## src/rtl/store_data_packer_if.sv

```systemverilog
// Request and data-memory write bus of the store data packer.
// The packer uses the slave modport; the requester/memory side uses master.
interface store_data_packer_if #(
   parameter int ADDR_WIDTH = 32
);
   logic                  req_valid;
   logic                  req_ready;
   logic [ADDR_WIDTH-1:0] req_addr;
   logic [31:0]           req_data;
   logic [1:0]            req_size;
   logic                  mem_we;
   logic                  mem_ready;
   logic [ADDR_WIDTH-1:0] mem_addr;
   logic [31:0]           mem_wdata;
   logic [3:0]            mem_be;
   logic                  st_done;
   logic                  misalign_err;

   modport slave (
      input  req_valid, req_addr, req_data, req_size, mem_ready,
      output req_ready, mem_we, mem_addr, mem_wdata, mem_be, st_done, misalign_err
   );

   modport master (
      output req_valid, req_addr, req_data, req_size, mem_ready,
      input  req_ready, mem_we, mem_addr, mem_wdata, mem_be, st_done, misalign_err
   );
endinterface

```

## src/rtl/store_data_packer.sv

```systemverilog
// Narrows a register value to byte/half/word and lane-aligns it onto a word-addressed write port;
// stores crossing a word boundary go out as two beats. Optional macro: STORE_PACKER_MISALIGN_TRAP_EN.
module store_data_packer #(
   parameter int ADDR_WIDTH = 32
) (
   input  logic                  clk,
   input  logic                  rst,
   store_data_packer_if.slave    bus
);

   typedef enum logic [1:0] {
      IDLE  = 2'd0,
      BEAT0 = 2'd1,
      BEAT1 = 2'd2
   } state_t;

   state_t      state;
   logic        spill_q;
   logic [3:0]  be_hi;
   logic [31:0] data_hi;

   logic [1:0]  off;
   logic [3:0]  mask;
   logic [2:0]  nbytes;
   logic [31:0] data_n;
   logic        spill;
   logic [7:0]  be_wide;
   logic [63:0] data_wide;
`ifdef STORE_PACKER_MISALIGN_TRAP_EN
   logic        misaligned;
`endif

   assign bus.req_ready = (state == IDLE) && !rst;

   // Placing the masked value in a double-word window gives both beats at once:
   // the low half is the first beat, the high half is whatever spilled over.
   always_comb begin
      off    = bus.req_addr[1:0];
      mask   = 4'b0000;
      nbytes = 3'd0;
      data_n = 32'h0000_0000;
      case (bus.req_size)
         2'b00: begin
            mask   = 4'b0001;
            nbytes = 3'd1;
            data_n = {24'h00_0000, bus.req_data[7:0]};
         end
         2'b01: begin
            mask   = 4'b0011;
            nbytes = 3'd2;
            data_n = {16'h0000, bus.req_data[15:0]};
         end
         2'b10: begin
            mask   = 4'b1111;
            nbytes = 3'd4;
            data_n = bus.req_data;
         end
         default: begin
            mask   = 4'b0000;
            nbytes = 3'd0;
            data_n = 32'h0000_0000;
         end
      endcase
      spill     = (({1'b0, off} + nbytes) > 3'd4);
      be_wide   = {4'b0000, mask} << off;
      data_wide = {32'h0000_0000, data_n} << {off, 3'b000};
`ifdef STORE_PACKER_MISALIGN_TRAP_EN
      misaligned = ((bus.req_size == 2'b01) && off[0]) ||
                   ((bus.req_size == 2'b10) && (off != 2'b00));
`endif
   end

   always_ff @(posedge clk) begin
      if (rst) begin
         state         <= IDLE;
         spill_q       <= 1'b0;
         be_hi         <= 4'b0000;
         data_hi       <= 32'h0000_0000;
         bus.mem_we    <= 1'b0;
         bus.mem_addr  <= '0;
         bus.mem_wdata <= 32'h0000_0000;
         bus.mem_be    <= 4'b0000;
         bus.st_done   <= 1'b0;
`ifdef STORE_PACKER_MISALIGN_TRAP_EN
         bus.misalign_err <= 1'b0;
`endif
      end else begin
         bus.st_done <= 1'b0;
`ifdef STORE_PACKER_MISALIGN_TRAP_EN
         bus.misalign_err <= 1'b0;
`endif
         case (state)
            IDLE: begin
               if (bus.req_valid) begin
                  if (bus.req_size == 2'b11) begin
                     bus.st_done <= 1'b1;
`ifdef STORE_PACKER_MISALIGN_TRAP_EN
                  end else if (misaligned) begin
                     bus.misalign_err <= 1'b1;
`endif
                  end else begin
                     bus.mem_we    <= 1'b1;
                     bus.mem_addr  <= {bus.req_addr[ADDR_WIDTH-1:2], 2'b00};
                     bus.mem_be    <= be_wide[3:0];
                     bus.mem_wdata <= data_wide[31:0];
                     be_hi         <= be_wide[7:4];
                     data_hi       <= data_wide[63:32];
                     spill_q       <= spill;
                     state         <= BEAT0;
                  end
               end
            end
            BEAT0: begin
               if (bus.mem_ready) begin
                  if (spill_q) begin
                     bus.mem_addr  <= bus.mem_addr + ADDR_WIDTH'(4);
                     bus.mem_be    <= be_hi;
                     bus.mem_wdata <= data_hi;
                     state         <= BEAT1;
                  end else begin
                     bus.mem_we    <= 1'b0;
                     bus.mem_be    <= 4'b0000;
                     bus.mem_wdata <= 32'h0000_0000;
                     bus.st_done   <= 1'b1;
                     state         <= IDLE;
                  end
               end
            end
            BEAT1: begin
               if (bus.mem_ready) begin
                  bus.mem_we    <= 1'b0;
                  bus.mem_be    <= 4'b0000;
                  bus.mem_wdata <= 32'h0000_0000;
                  bus.st_done   <= 1'b1;
                  state         <= IDLE;
               end
            end
            default: begin
               state <= IDLE;
            end
         endcase
      end
   end

`ifndef STORE_PACKER_MISALIGN_TRAP_EN
   assign bus.misalign_err = 1'b0;
`endif

endmodule

```

## src/flat_wrapper.sv

```systemverilog
// flat-port wrapper written by rule: the top's interface ports become plain ports
module store_data_packer_flat 
#(
   parameter int ADDR_WIDTH = 32
)
  (clk, rst, bus_req_valid, bus_req_addr, bus_req_data, bus_req_size, bus_mem_ready, bus_req_ready, bus_mem_we, bus_mem_addr, bus_mem_wdata, bus_mem_be, bus_st_done, bus_misalign_err);
  store_data_packer_if #(.ADDR_WIDTH(ADDR_WIDTH)) bus_i ();
  input  logic clk;
  input  logic rst;
  input wire logic [$bits(bus_i.req_valid)-1:0] bus_req_valid;
  input wire logic [$bits(bus_i.req_addr)-1:0] bus_req_addr;
  input wire logic [$bits(bus_i.req_data)-1:0] bus_req_data;
  input wire logic [$bits(bus_i.req_size)-1:0] bus_req_size;
  input wire logic [$bits(bus_i.mem_ready)-1:0] bus_mem_ready;
  output wire logic [$bits(bus_i.req_ready)-1:0] bus_req_ready;
  output wire logic [$bits(bus_i.mem_we)-1:0] bus_mem_we;
  output wire logic [$bits(bus_i.mem_addr)-1:0] bus_mem_addr;
  output wire logic [$bits(bus_i.mem_wdata)-1:0] bus_mem_wdata;
  output wire logic [$bits(bus_i.mem_be)-1:0] bus_mem_be;
  output wire logic [$bits(bus_i.st_done)-1:0] bus_st_done;
  output wire logic [$bits(bus_i.misalign_err)-1:0] bus_misalign_err;
  assign bus_i.req_valid = bus_req_valid;
  assign bus_i.req_addr = bus_req_addr;
  assign bus_i.req_data = bus_req_data;
  assign bus_i.req_size = bus_req_size;
  assign bus_i.mem_ready = bus_mem_ready;
  assign bus_req_ready = bus_i.req_ready;
  assign bus_mem_we = bus_i.mem_we;
  assign bus_mem_addr = bus_i.mem_addr;
  assign bus_mem_wdata = bus_i.mem_wdata;
  assign bus_mem_be = bus_i.mem_be;
  assign bus_st_done = bus_i.st_done;
  assign bus_misalign_err = bus_i.misalign_err;
  store_data_packer #(.ADDR_WIDTH(ADDR_WIDTH)) u_core (.clk(clk), .rst(rst), .bus(bus_i));
endmodule
```

## config.mk

```make
export PLATFORM = ihp-sg13g2
export DESIGN_NAME = store_data_packer_flat
export DESIGN_NICKNAME = d
export VERILOG_FILES = /design/src/rtl/store_data_packer_if.sv /design/src/rtl/store_data_packer.sv /design/src/flat_wrapper.sv
export SDC_FILE = /design/constraint.sdc
export NUM_CORES = 1
export LEC_CHECK = 0
export BUFFER_PORTS_ARGS = -buffer_cell sg13g2_buf_1
export CAP_MARGIN = 20
export CORE_ASPECT_RATIO = 0.5
export CORE_UTILIZATION = 44
export DETAILED_ROUTE_END_ITERATION = 8
export PLACE_DENSITY_LB_ADDON = 0.25
export SYNTH_ARGS = -nofsm -noshare
export SYNTH_HDL_FRONTEND = slang
export SYNTH_SLANG_ARGS = --single-unit
```

## constraint.sdc

```tcl
create_clock -name clk -period 2.7 [get_ports clk]
set_input_delay 0.27 -clock clk [delete_from_list [all_inputs] [get_ports clk]]
set_output_delay 0.27 -clock clk [all_outputs]
set_load 0.01 [all_outputs]
```

* Word-level counts from Yosys, hierarchy flattened
Cells that the tools add are included.
** Storage, ports and cells
- Flip-flop bits (word level) :: 109
- Bits of input ports :: 70
- Output and inout bits :: 72
- Logic and storage cells :: 75
** Cells by class
- Reductions and logical operators :: 11
- $lt $le $gt $ge :: 1
- Add/sub/neg operators :: 2
- Shift operators :: 2
- Bitwise logic cells :: 1
- Equal/unequal tests :: 11
- Muxes and demuxes :: 38
** Operator list (number)
- 32-bit 2-to-1 mux :: 9
- 32-bit one-hot mux with 3 select lines :: 2
- 32-bit one-hot mux with 2 select lines :: 1
- 32-bit by 5-bit << shifter with 64-bit output :: 1
- 32-bit by 3-bit adder with 32-bit output (second input constant) :: 1
- 4-bit one-hot mux with 3 select lines :: 2
- 4-bit 2-to-1 mux :: 5
- 1-bit 2-to-1 mux :: 10
- 2-bit 2-to-1 mux :: 5
- 2-bit inequality test (second input constant) :: 5
- 5-bit AND reduction :: 2
- 3-bit one-hot mux with 3 select lines :: 1
- 4-bit by 2-bit << shifter with 8-bit output :: 1
- 2-bit == test (second input constant) :: 3
- 1-bit one-hot mux with 3 select lines :: 2
- 2-bit one-hot mux with 3 select lines :: 1
- 6-bit AND reduction :: 1
- 2-bit by 1-bit == test with 1-bit output (second input constant) :: 2
- 2-bit zero test :: 2
- 4-bit AND reduction :: 1
- 2-bit by 3-bit adder with 3-bit output :: 1
- 3-bit > comparator (second input constant) :: 1
- 3-bit AND reduction :: 1
- 3-bit nonzero test :: 1
- 5 further kinds :: 5

* Depth between registers and ports, before layout
Gate-level depths: netlist of run 1.
- Depth in word-level cells :: 6
- Depth in mapped cells :: 8
- Gate-level depth less buffers :: 5

* Least setup slack after synthesis of run 1
OpenSTA, ideal clock, no wires.
- Kind :: register to register
- Start :: register, netlist name u_core.bus.mem_addr[3]
- End :: register, netlist name u_core.bus.mem_addr[29]
- Data required time :: 2.574 ns
- Setup slack :: 1.369 ns
- Cell stages (with the launch flop) :: 7
- Arrival :: 1.205 ns
- Library setup time :: 0.126 ns
- Buffers on the path :: 1
- Period minus slack after synthesis :: 1.331 ns
- Cell sequence :: dfrbpq_1 > and4_1 > buf_8 > nand4_1 > nor4_2 > mux2_1 > a21oi_1
** On the way
- Word-level cells in the longest chain between the ends :: 4
** RTL lines
- 32-bit by 3-bit adder with 32-bit output :: line store_data_packer.sv:116 : bus.mem_addr <= bus.mem_addr + ADDR_WIDTH'(4);
- 32-bit 2-to-1 mux :: line store_data_packer.sv:115 : if (spill_q) begin
- 32-bit 2-to-1 mux :: line store_data_packer.sv:114 : if (bus.mem_ready) begin
- 32-bit one-hot mux with 2 select lines :: line store_data_packer.sv:92 : case (state)
Every way passes these cells. The select of a mux whose other input is x is not followed.
A chain may end at the register's enable or synchronous reset.

* Worst setup path in the final report of run 1
- Start :: register u_core.state[0]
- End :: register, netlist name u_core.bus.mem_addr[10]
** On the way
- Word-level cells in the longest chain between the ends :: 3
- Elaborated cells between the ends (all ways) :: 9
- Those cells by class :: 5 x eq/ne; 1 x mux; 3 x reduce/logical
** RTL lines
- start: declaration :: line store_data_packer.sv:17 : state_t state;
- start signal: assignment :: line store_data_packer.sv:75 : state <= IDLE;
- start signal: assignment :: line store_data_packer.sv:109 : state <= BEAT0;
- start signal: assignment :: line store_data_packer.sv:119 : state <= BEAT1;
- 2-bit by 1-bit == test with 1-bit output / 2-bit zero test (equally long branches) :: line store_data_packer.sv:92
- 2-bit by 1-bit inequality test with 1-bit output (no line), or another cell as far along
- 5-bit AND reduction (no line)
Parallel ways exist; a longest one is shown, timed or not.

==> impl_metrics.ini, run 1 <==
[sta]
setup_viol = 0
timing.final.max_slew_violations = 0
rsz0062_at_grt = no
drv_fanout = 1
fin_skew_ns = 0.00715
worstMarginPinSlew_ns = 0.436
fin_crit_ns = 1.76
finalHoldViolCount = 0
relSlewSlack_pct = 82.6
fin_tns_setup_ns = 0
fin_crit_sh_pct = 65.1
max_freq_ghz = 0.569

[grt]
grt_usage_pct = 9.73
grt_pass1_vias = 6139
grt_overflow_total = 0
grt_pass1_wl_mm = 42.6
grt_max_degree = 17
antenna_found_initial = 0

[cts]
cts_tree = built
cts.clk_slew.worst_paths_ns = 0.03
cts_inserted_buffers = 17
cts_resized = 0
clock_path_buffers = 2
cts.sinks = 97
cts_hold_buffers = 0
cts_setup_buffers = 0
clock_latency_ns = 0.30
h-tree-depth = 4
cts_root_buffer = buf_8

[synth]
yosys_warnings = 1
synthTopCellsByArea = dfrbpq_1, a22oi_1, a221oi_1
synth-main-ff-cell = dfrbpq_1
yosysUniqueCellTypes = 32
syn_inst = 727
synth_top_area_share_pct = 43.7
yosysSeqAreaShare_pct = 43.7
ys_seq_elements = 97
avgSynthCellArea_um2 = 15.0
synth_area_um2 = 10900
synth.most_common_cell = dfrbpq_1
synth_top_area_cell = dfrbpq_1
synth_commonest_cells = dfrbpq_1, o21ai_1, a21oi_1, a22oi_1, nor3_1

[power]
max-vdd-ir-drop_v = 0.00574
power_density_nw_per_um2 = 295
power.leakage_nw = 739

[layout]
synthToLayoutAreaGrowth_pct = 22.4
n_fill_cell = 1427
postLayoutCoreUtil_pct = 54.8
nNetsFinal = 1052
finish.instance_area_um2 = 13300
drive_above_1_share_pct = 2.11
antenna_cells = 0

[die]
coreArea_um2 = 24300
dieArea_um2 = 37600
fp.dieW_um = 257
initial_core_util_pct = 44.7
die_y_um = 146
io_pins = 142
fp-row-count = 29
num_tap_cells = 0

[outcome]
violations = max-fanout violations
status = finished, violations left

[place]
dp_hpwl_mm = 22.1
port_buffers = 138
place_congestion = 0.487
dpl_cell_area_um2 = 12500

[drt]
drtIter0Drc = 502
wl_metal2_mm = 14.9
ant_nets = 0
dr.pass1.iters = 5
wl_metal3_mm = 11.1
routed_wl_mm = 27.9
wl_per_cell_um = 28.1
remaining_drc_errors = 0
vias = 6406
wl_metal4_mm = 1.83
via_per_inst = 6.44

[worst_hold_path]
hold_path.class = in -> reg

[critical_path]
crit_required_ns = 2.85
cp-end-kind = flop
crit_type = reg -> reg
arrival_ns = 1.91
critPathMaxFanout = 8
cp-start-kind = flop

[flow_run]
max_cap_viol_count = 0
-- final timing paths --
kind,start,endpoint,slack [ns],depth (start not counted)
setup reg to reg,u_core.state[0],u_core.bus.mem_addr[10],0.94,7
hold / removal,bus_req_addr[15],u_core.bus.mem_addr[15],0.19,3
setup / recovery,u_core.state[0],u_core.bus.mem_addr[10],0.94,7
hold reg to reg,u_core.bus.mem_wdata[10],u_core.bus.mem_wdata[10],0.30,2
-- cells by family after synthesis --
| logic type | share of synthesized area (%) |
|---|---|
| simple gates | 21.9 |
| xor+xnor | 0.267 |
| other cells | 0.133 |
| mux | 2.50 |
| flops | 43.7 |
| buf+inv | 7.89 |
| compound gates | 23.6 |
-- cells in the final DEF, fill, tap and decap left out, types with 2 or more instances in the layout --
master / synthesis / final
buf_1: 53 / 224
dfrbpq_1: 97 / 97
tiehi: 1 / 97
o21ai_1: 62 / 62
a22oi_1: 61 / 61
a21oi_1: 61 / 61
nor3_1: 54 / 54
a221oi_1: 40 / 40
inv_1: 24 / 39
and2_1: 38 / 38
nor2_1: 36 / 36
nand3_1: 35 / 35
nand2_1: 29 / 29
nand4_1: 16 / 16
a21o_1: 16 / 16
buf_16: 0 / 16
mux2_1: 15 / 15
nor2b_1: 14 / 14
nand2b_1: 11 / 11
and4_1: 8 / 8
or2_1: 5 / 5
nor4_1: 5 / 5
and3_1: 4 / 4
tielo: 1 / 3
nor4_2: 2 / 2
-- report_power, final --
part           internal, W  switching [W]
clock             0.000904       0.000468
combinational     0.000159       0.000282
sequential         0.00206      0.0000498
total              0.00313       0.000799
-- final cells by class --
| cell class | count | area, um2 | share of cell area [%] |
|---|---|---|---|
| multi-input combinational | 518 | 5250 | 39.4 |
| sequential | 97 | 4750 | 35.7 |
| clock inverter | 15 | 81.6 | 0.613 |
| timing repair buffer | 224 | 1630 | 12.2 |
| clock buffer | 17 | 749 | 5.63 |
| inverter | 24 | 131 | 0.981 |
| tie | 100 | 726 | 5.45 |
-- routing by layer --
metal	share of wire, %	global-route usage [%]
Metal3	40	13.9
Metal4	6.6	0.278
Metal5	0.26	0
Metal2	53	26.1
-- sequential cells by signal, summed over array words and instances (netlist names) --
register              cells
u_core.state              2
u_core.bus.st_done        1
u_core.spill_q            1
u_core.be_hi              2
u_core.data_hi           24
u_core.bus.mem_wdata     32
u_core.bus.mem_we         1
u_core.bus.mem_addr      30
u_core.bus.mem_be         4
-- worst max-delay path, cell delays in order, from the launching register on --
cell      delay (ns)
dfrbpq_1        0.26
nand2_1         0.20
nor2_1          0.34
nor2_2          0.17
buf_1           0.17
buf_1           0.18
or2_1           0.14
a221oi_1        0.15
-- stage by stage --
step | hold slack, ns | instances | setup slack, ns | total power [W]
finish | 0.194 | 995 | 0.942 | 0.00393
detailed placement | 0.294 | 963 | 0.838 | 0.00257
floorplan | 0.283 | 825 | 1.37 | 0.00240
global placement | 0.293 | 963 | 0.951 | 0.00256
global route | 0.179 | 995 | 0.736 | 0.00406
CTS | 0.167 | 995 | 0.936 | 0.00395
Power figures use the tool's default switching activity.
==> run 2, diff against run 1 <==
- clock period: 2.7 -> 1.7 ns (I/O delays scaled with it)
==> impl_metrics.ini, run 2 (synthesis results as in run 1) <==
[cts]
cts_resized = 0
h-tree-depth = 4
cts.sinks = 97
clock_latency_ns = 0.30
cts_setup_buffers = 0
cts.clk_slew.worst_paths_ns = 0.03
cts_tree = built
clock_path_buffers = 2
cts_root_buffer = buf_8
cts_inserted_buffers = 17
cts_hold_buffers = 0

[critical_path]
crit_type = reg -> reg
cp-start-kind = flop
critPathMaxFanout = 8
arrival_ns = 1.67
crit_required_ns = 1.87
cp-end-kind = flop

[layout]
finish.instance_area_um2 = 13500
antenna_cells = 0
top_register = u_core.bus.mem_wdata
multi_input_comb_area_um2 = 5250
synthToLayoutAreaGrowth_pct = 23.9
stdcell_count = 1014
final_common_cell = buf_1
n_fill_cell = 1394
layout_common_cells = buf_1, dfrbpq_1, tiehi
layout.area.seq_um2 = 4750
drive_above_1_share_pct = 2.86
nNetsFinal = 1071
largest_registers = u_core.bus.mem_wdata x32, u_core.bus.mem_addr x30, u_core.data_hi x24
largest_reg_flops = 32

[sta]
fin_ws_ns = 0.202
fin_crit_ns = 1.50
fin_skew_ns = 0.00750
fin_tns_setup_ns = 0
fin_crit_sh_pct = 88.1
worstMarginPinSlew_ns = 0.411
rsz0062_at_grt = no
finalHoldViolCount = 0
timing.final.max_slew_violations = 0
max_freq_ghz = 0.667
relSlewSlack_pct = 83.6
drv_fanout = 1
setup_viol = 0

[grt]
grt_pass1_vias = 6418
grt_pass1_wl_mm = 43.5
grt_max_degree = 17
grt_usage_pct = 9.85
grt_overflow_total = 0
antenna_found_initial = 0

[power]
power.leakage_nw = 734
power_density_nw_per_um2 = 465
max-vdd-ir-drop_v = 0.00891

[die]
fp-row-count = 29
initial_core_util_pct = 44.7
fp.dieW_um = 257
die_y_um = 146
coreArea_um2 = 24300
dieArea_um2 = 37600
io_pins = 142
num_tap_cells = 0

[place]
dp_hpwl_mm = 22.3
place_ws_ns = 0.194
place_congestion = 0.459
port_buffers = 138
dpl_cell_area_um2 = 12600
placed_cells = 982

[drt]
via_per_inst = 6.31
ant_nets = 0
remaining_drc_errors = 0
wl_per_cell_um = 27.6
dr.pass1.iters = 5
drtIter0Drc = 574
vias = 6400
routed_wl_mm = 28.0

[outcome]
violations = max-fanout violations
status = finished, violations left

[flow_run]
max_cap_viol_count = 0

[worst_hold_path]
hold_path.class = in -> reg
run 2: worst paths after layout:
path | start | end | slack [ns] | cells past startpoint
worst min register to register | u_core.bus.mem_wdata[15] | u_core.bus.mem_wdata[15] | 0.30 | 2
worst max register to register | u_core.state[0] | u_core.bus.mem_addr[3] | 0.20 | 7
worst min-delay path | rst | u_core.bus.mem_addr[30] | 0.09 | 2
worst max-delay path | u_core.state[0] | u_core.bus.mem_addr[3] | 0.20 | 7
run 2: stage by stage:
| step | total power [W] | hold slack, ns | util, % |
|---|---|---|---|
| floorplan | 0.00381 | 0.283 | - |
| global placement | 0.00408 | 0.290 | 52.0 |
| detailed placement | 0.00409 | 0.294 | 52.0 |
| CTS | 0.00629 | 0.0702 | 55.4 |
| global route | 0.00648 | 0.0648 | 55.4 |
| finish | 0.00626 | 0.0856 | 55.4 |
run 2: critical path, stage by stage (launching register included):
cell      delay [ns]
dfrbpq_1        0.26
nand2_1         0.22
nor2_1          0.28
nor2_2          0.14
buf_1           0.14
buf_1           0.14
o21ai_1         0.12
a21oi_1         0.08
run 2: per-layer routing:
| metal | vias to the layer above | wire, um | track usage (%) |
|---|---|---|---|
| Metal3 | 227 | 11300 | 14.4 |
| Metal1 | 3195 | - | - |
| Metal2 | 2974 | 15500 | 26.2 |
| Metal4 | 4 | 1290 | 0.0580 |
| Metal5 | - | 18 | 0 |
run 2: layout make-up:
cell class,instances,area share [%]
tie cells,100,5.38
multi-input cells,518,39.0
flip-flops and latches,97,35.3
clock inverters,15,0.606
repair buffers,243,13.3
inverters,24,0.969
clock buffers,17,5.56
run 2: power breakdown:
| group | total [W] | internal [W] | switching, W |
|---|---|---|---|
| combinational | 0.000716 | 0.000263 | 0.000452 |
| clock | 0.00219 | 0.00144 | 0.000751 |
| sequential | 0.00336 | 0.00328 | 0.0000805 |
==> run 3, diff against run 2 <==
- CELL_PAD_IN_SITES_DETAIL_PLACEMENT: not set -> 1
- CELL_PAD_IN_SITES_GLOBAL_PLACEMENT: not set -> 2
- CORE_UTILIZATION: 44 -> 35
==> impl_metrics.ini, run 3 (synthesis results as in run 1) <==
[outcome]
status = finished, violations left
violations = max-fanout violations

[power]
finalPower_w = 0.00631
power.internal_w = 0.00498
power.leakage_nw = 992
sequentialPowerShare_pct = 53.2
p_sw_share_pct = 21.0
max-vdd-ir-drop_v = 0.00503
p_clk_share_pct = 35.2
power_density_nw_per_um2 = 466
p_comb_share_pct = 11.7
p_switching_w = 0.00133

[layout]
finish.instance_area_um2 = 13500
largest_reg_flops = 32
synthToLayoutAreaGrowth_pct = 24.4
layout_common_cells = buf_1, dfrbpq_1, tiehi
final_common_cell = buf_1
antenna_cells = 0
nNetsFinal = 1079
drive_above_1_share_pct = 2.84
top_register = u_core.bus.mem_wdata
largest_registers = u_core.bus.mem_wdata x32, u_core.bus.mem_addr x30, u_core.data_hi x24

[sta]
timing.final.max_slew_violations = 0
fin_tns_setup_ns = 0
drv_fanout = 1
setup_viol = 0
fin_skew_ns = 0.00732
relSlewSlack_pct = 85.0
max_freq_ghz = 0.659
finalHoldViolCount = 0
fin_crit_sh_pct = 89.2
hold_slack_ns = 0.0818
rsz0062_at_grt = no
fin_crit_ns = 1.52
worstMarginPinSlew_ns = 0.377

[die]
fp-row-count = 32
coreArea_um2 = 30100
die_y_um = 160
io_pins = 142
fp.dieW_um = 284
num_tap_cells = 0
dieArea_um2 = 45400
initial_core_util_pct = 36.2

[drt]
routed_wl_mm = 31.1
drtIter0Drc = 407
wl_per_cell_um = 30.4
ant_nets = 0
wl_metal2_mm = 17.2
wl_metal3_mm = 12.9
wl_metal4_um = 897
vias = 6271
via_per_inst = 6.14
dr.pass1.iters = 4
remaining_drc_errors = 0

[critical_path]
crit_required_ns = 1.86
crit_type = reg -> reg
cp-end-kind = flop
arrival_ns = 1.68
cp-start-kind = flop
critPathMaxFanout = 6

[grt]
grt_overflow_total = 0
antenna_found_initial = 0
grt_max_degree = 17
grt_usage_pct = 9.12
grt_pass1_wl_mm = 48.3
grt_pass1_vias = 6707

[place]
dp_hpwl_mm = 25.0
dpl_cell_area_um2 = 12700
port_buffers = 138
place_congestion = 0.460

[cts]
cts_tree = built
cts.clk_slew.worst_paths_ns = 0.03
clock_path_buffers = 2
cts_root_buffer = buf_8
h-tree-depth = 4
cts_setup_buffers = 0
cts.sinks = 97
cts_hold_buffers = 0
cts_resized = 0
clock_latency_ns = 0.30
cts_inserted_buffers = 17

[flow_run]
max_cap_viol_count = 0

[worst_hold_path]
hold_path.class = in -> reg
==> run 3: power groups by stage <==
| stage | Sequential (W) | Clock, W | Combinational [W] |
|---|---|---|---|
| 4_1_cts | 0.00336 | 0.00227 | 0.000739 |
| 2_1_floorplan | 0.00338 | 0 | 0.000430 |
| 6_report | 0.00336 | 0.00222 | 0.000736 |
| 3_3_place_gp | 0.00338 | 0 | 0.000727 |
| 3_5_place_dp | 0.00339 | 0 | 0.000733 |
| 5_1_grt | 0.00337 | 0.00237 | 0.000824 |
==> run 3: final timing paths <==
check                            from                        to  slack [ns]  depth (start not counted)
max           u_core.bus.mem_addr[20]   u_core.bus.mem_addr[30]        0.18                          5
min                  bus_req_data[27]        u_core.data_hi[19]        0.08                          3
min reg2reg  u_core.bus.mem_wdata[11]  u_core.bus.mem_wdata[11]        0.31                          2
max reg2reg   u_core.bus.mem_addr[20]   u_core.bus.mem_addr[30]        0.18                          5
==> run 3: layer usage <==
layer	share of wire, %	global-route usage (%)	up-vias
Metal3	41	13.9	117
Metal1	-	-	3222
Metal4	2.9	0.152	2
Metal2	56	23.4	2930
Metal5	0.13	0	-
==> run 3: area by class of cell <==
cell class	count	area, um2
Clock buffer	17	749
Inverter	24	131
Tie cell	100	726
Clock inverter	15	81.6
Timing Repair Buffer	251	1840
Sequential cell	97	4750
Multi-Input combinational cell	518	5250
Fill cell	2199	16500
==> run 3: worst max-delay path, cell delays in order (launching register included) <==
cell	delay (ns)
dfrbpq_1	0.25
and3_1	0.20
nand4_1	0.23
nor4_2	0.38
mux2_1	0.24
a21oi_1	0.08
==> run 3: stage by stage <==
step | setup WS, ns | cells | utilization, %
2_1_floorplan | 0.369 | 825 | -
3_3_place_gp | 0.175 | 990 | 42.2
3_5_place_dp | 0.186 | 990 | 42.2
4_1_cts | 0.172 | 1022 | 45.0
5_1_grt | 0.0309 | 1022 | 45.0
6_report | 0.183 | 1022 | 45.0
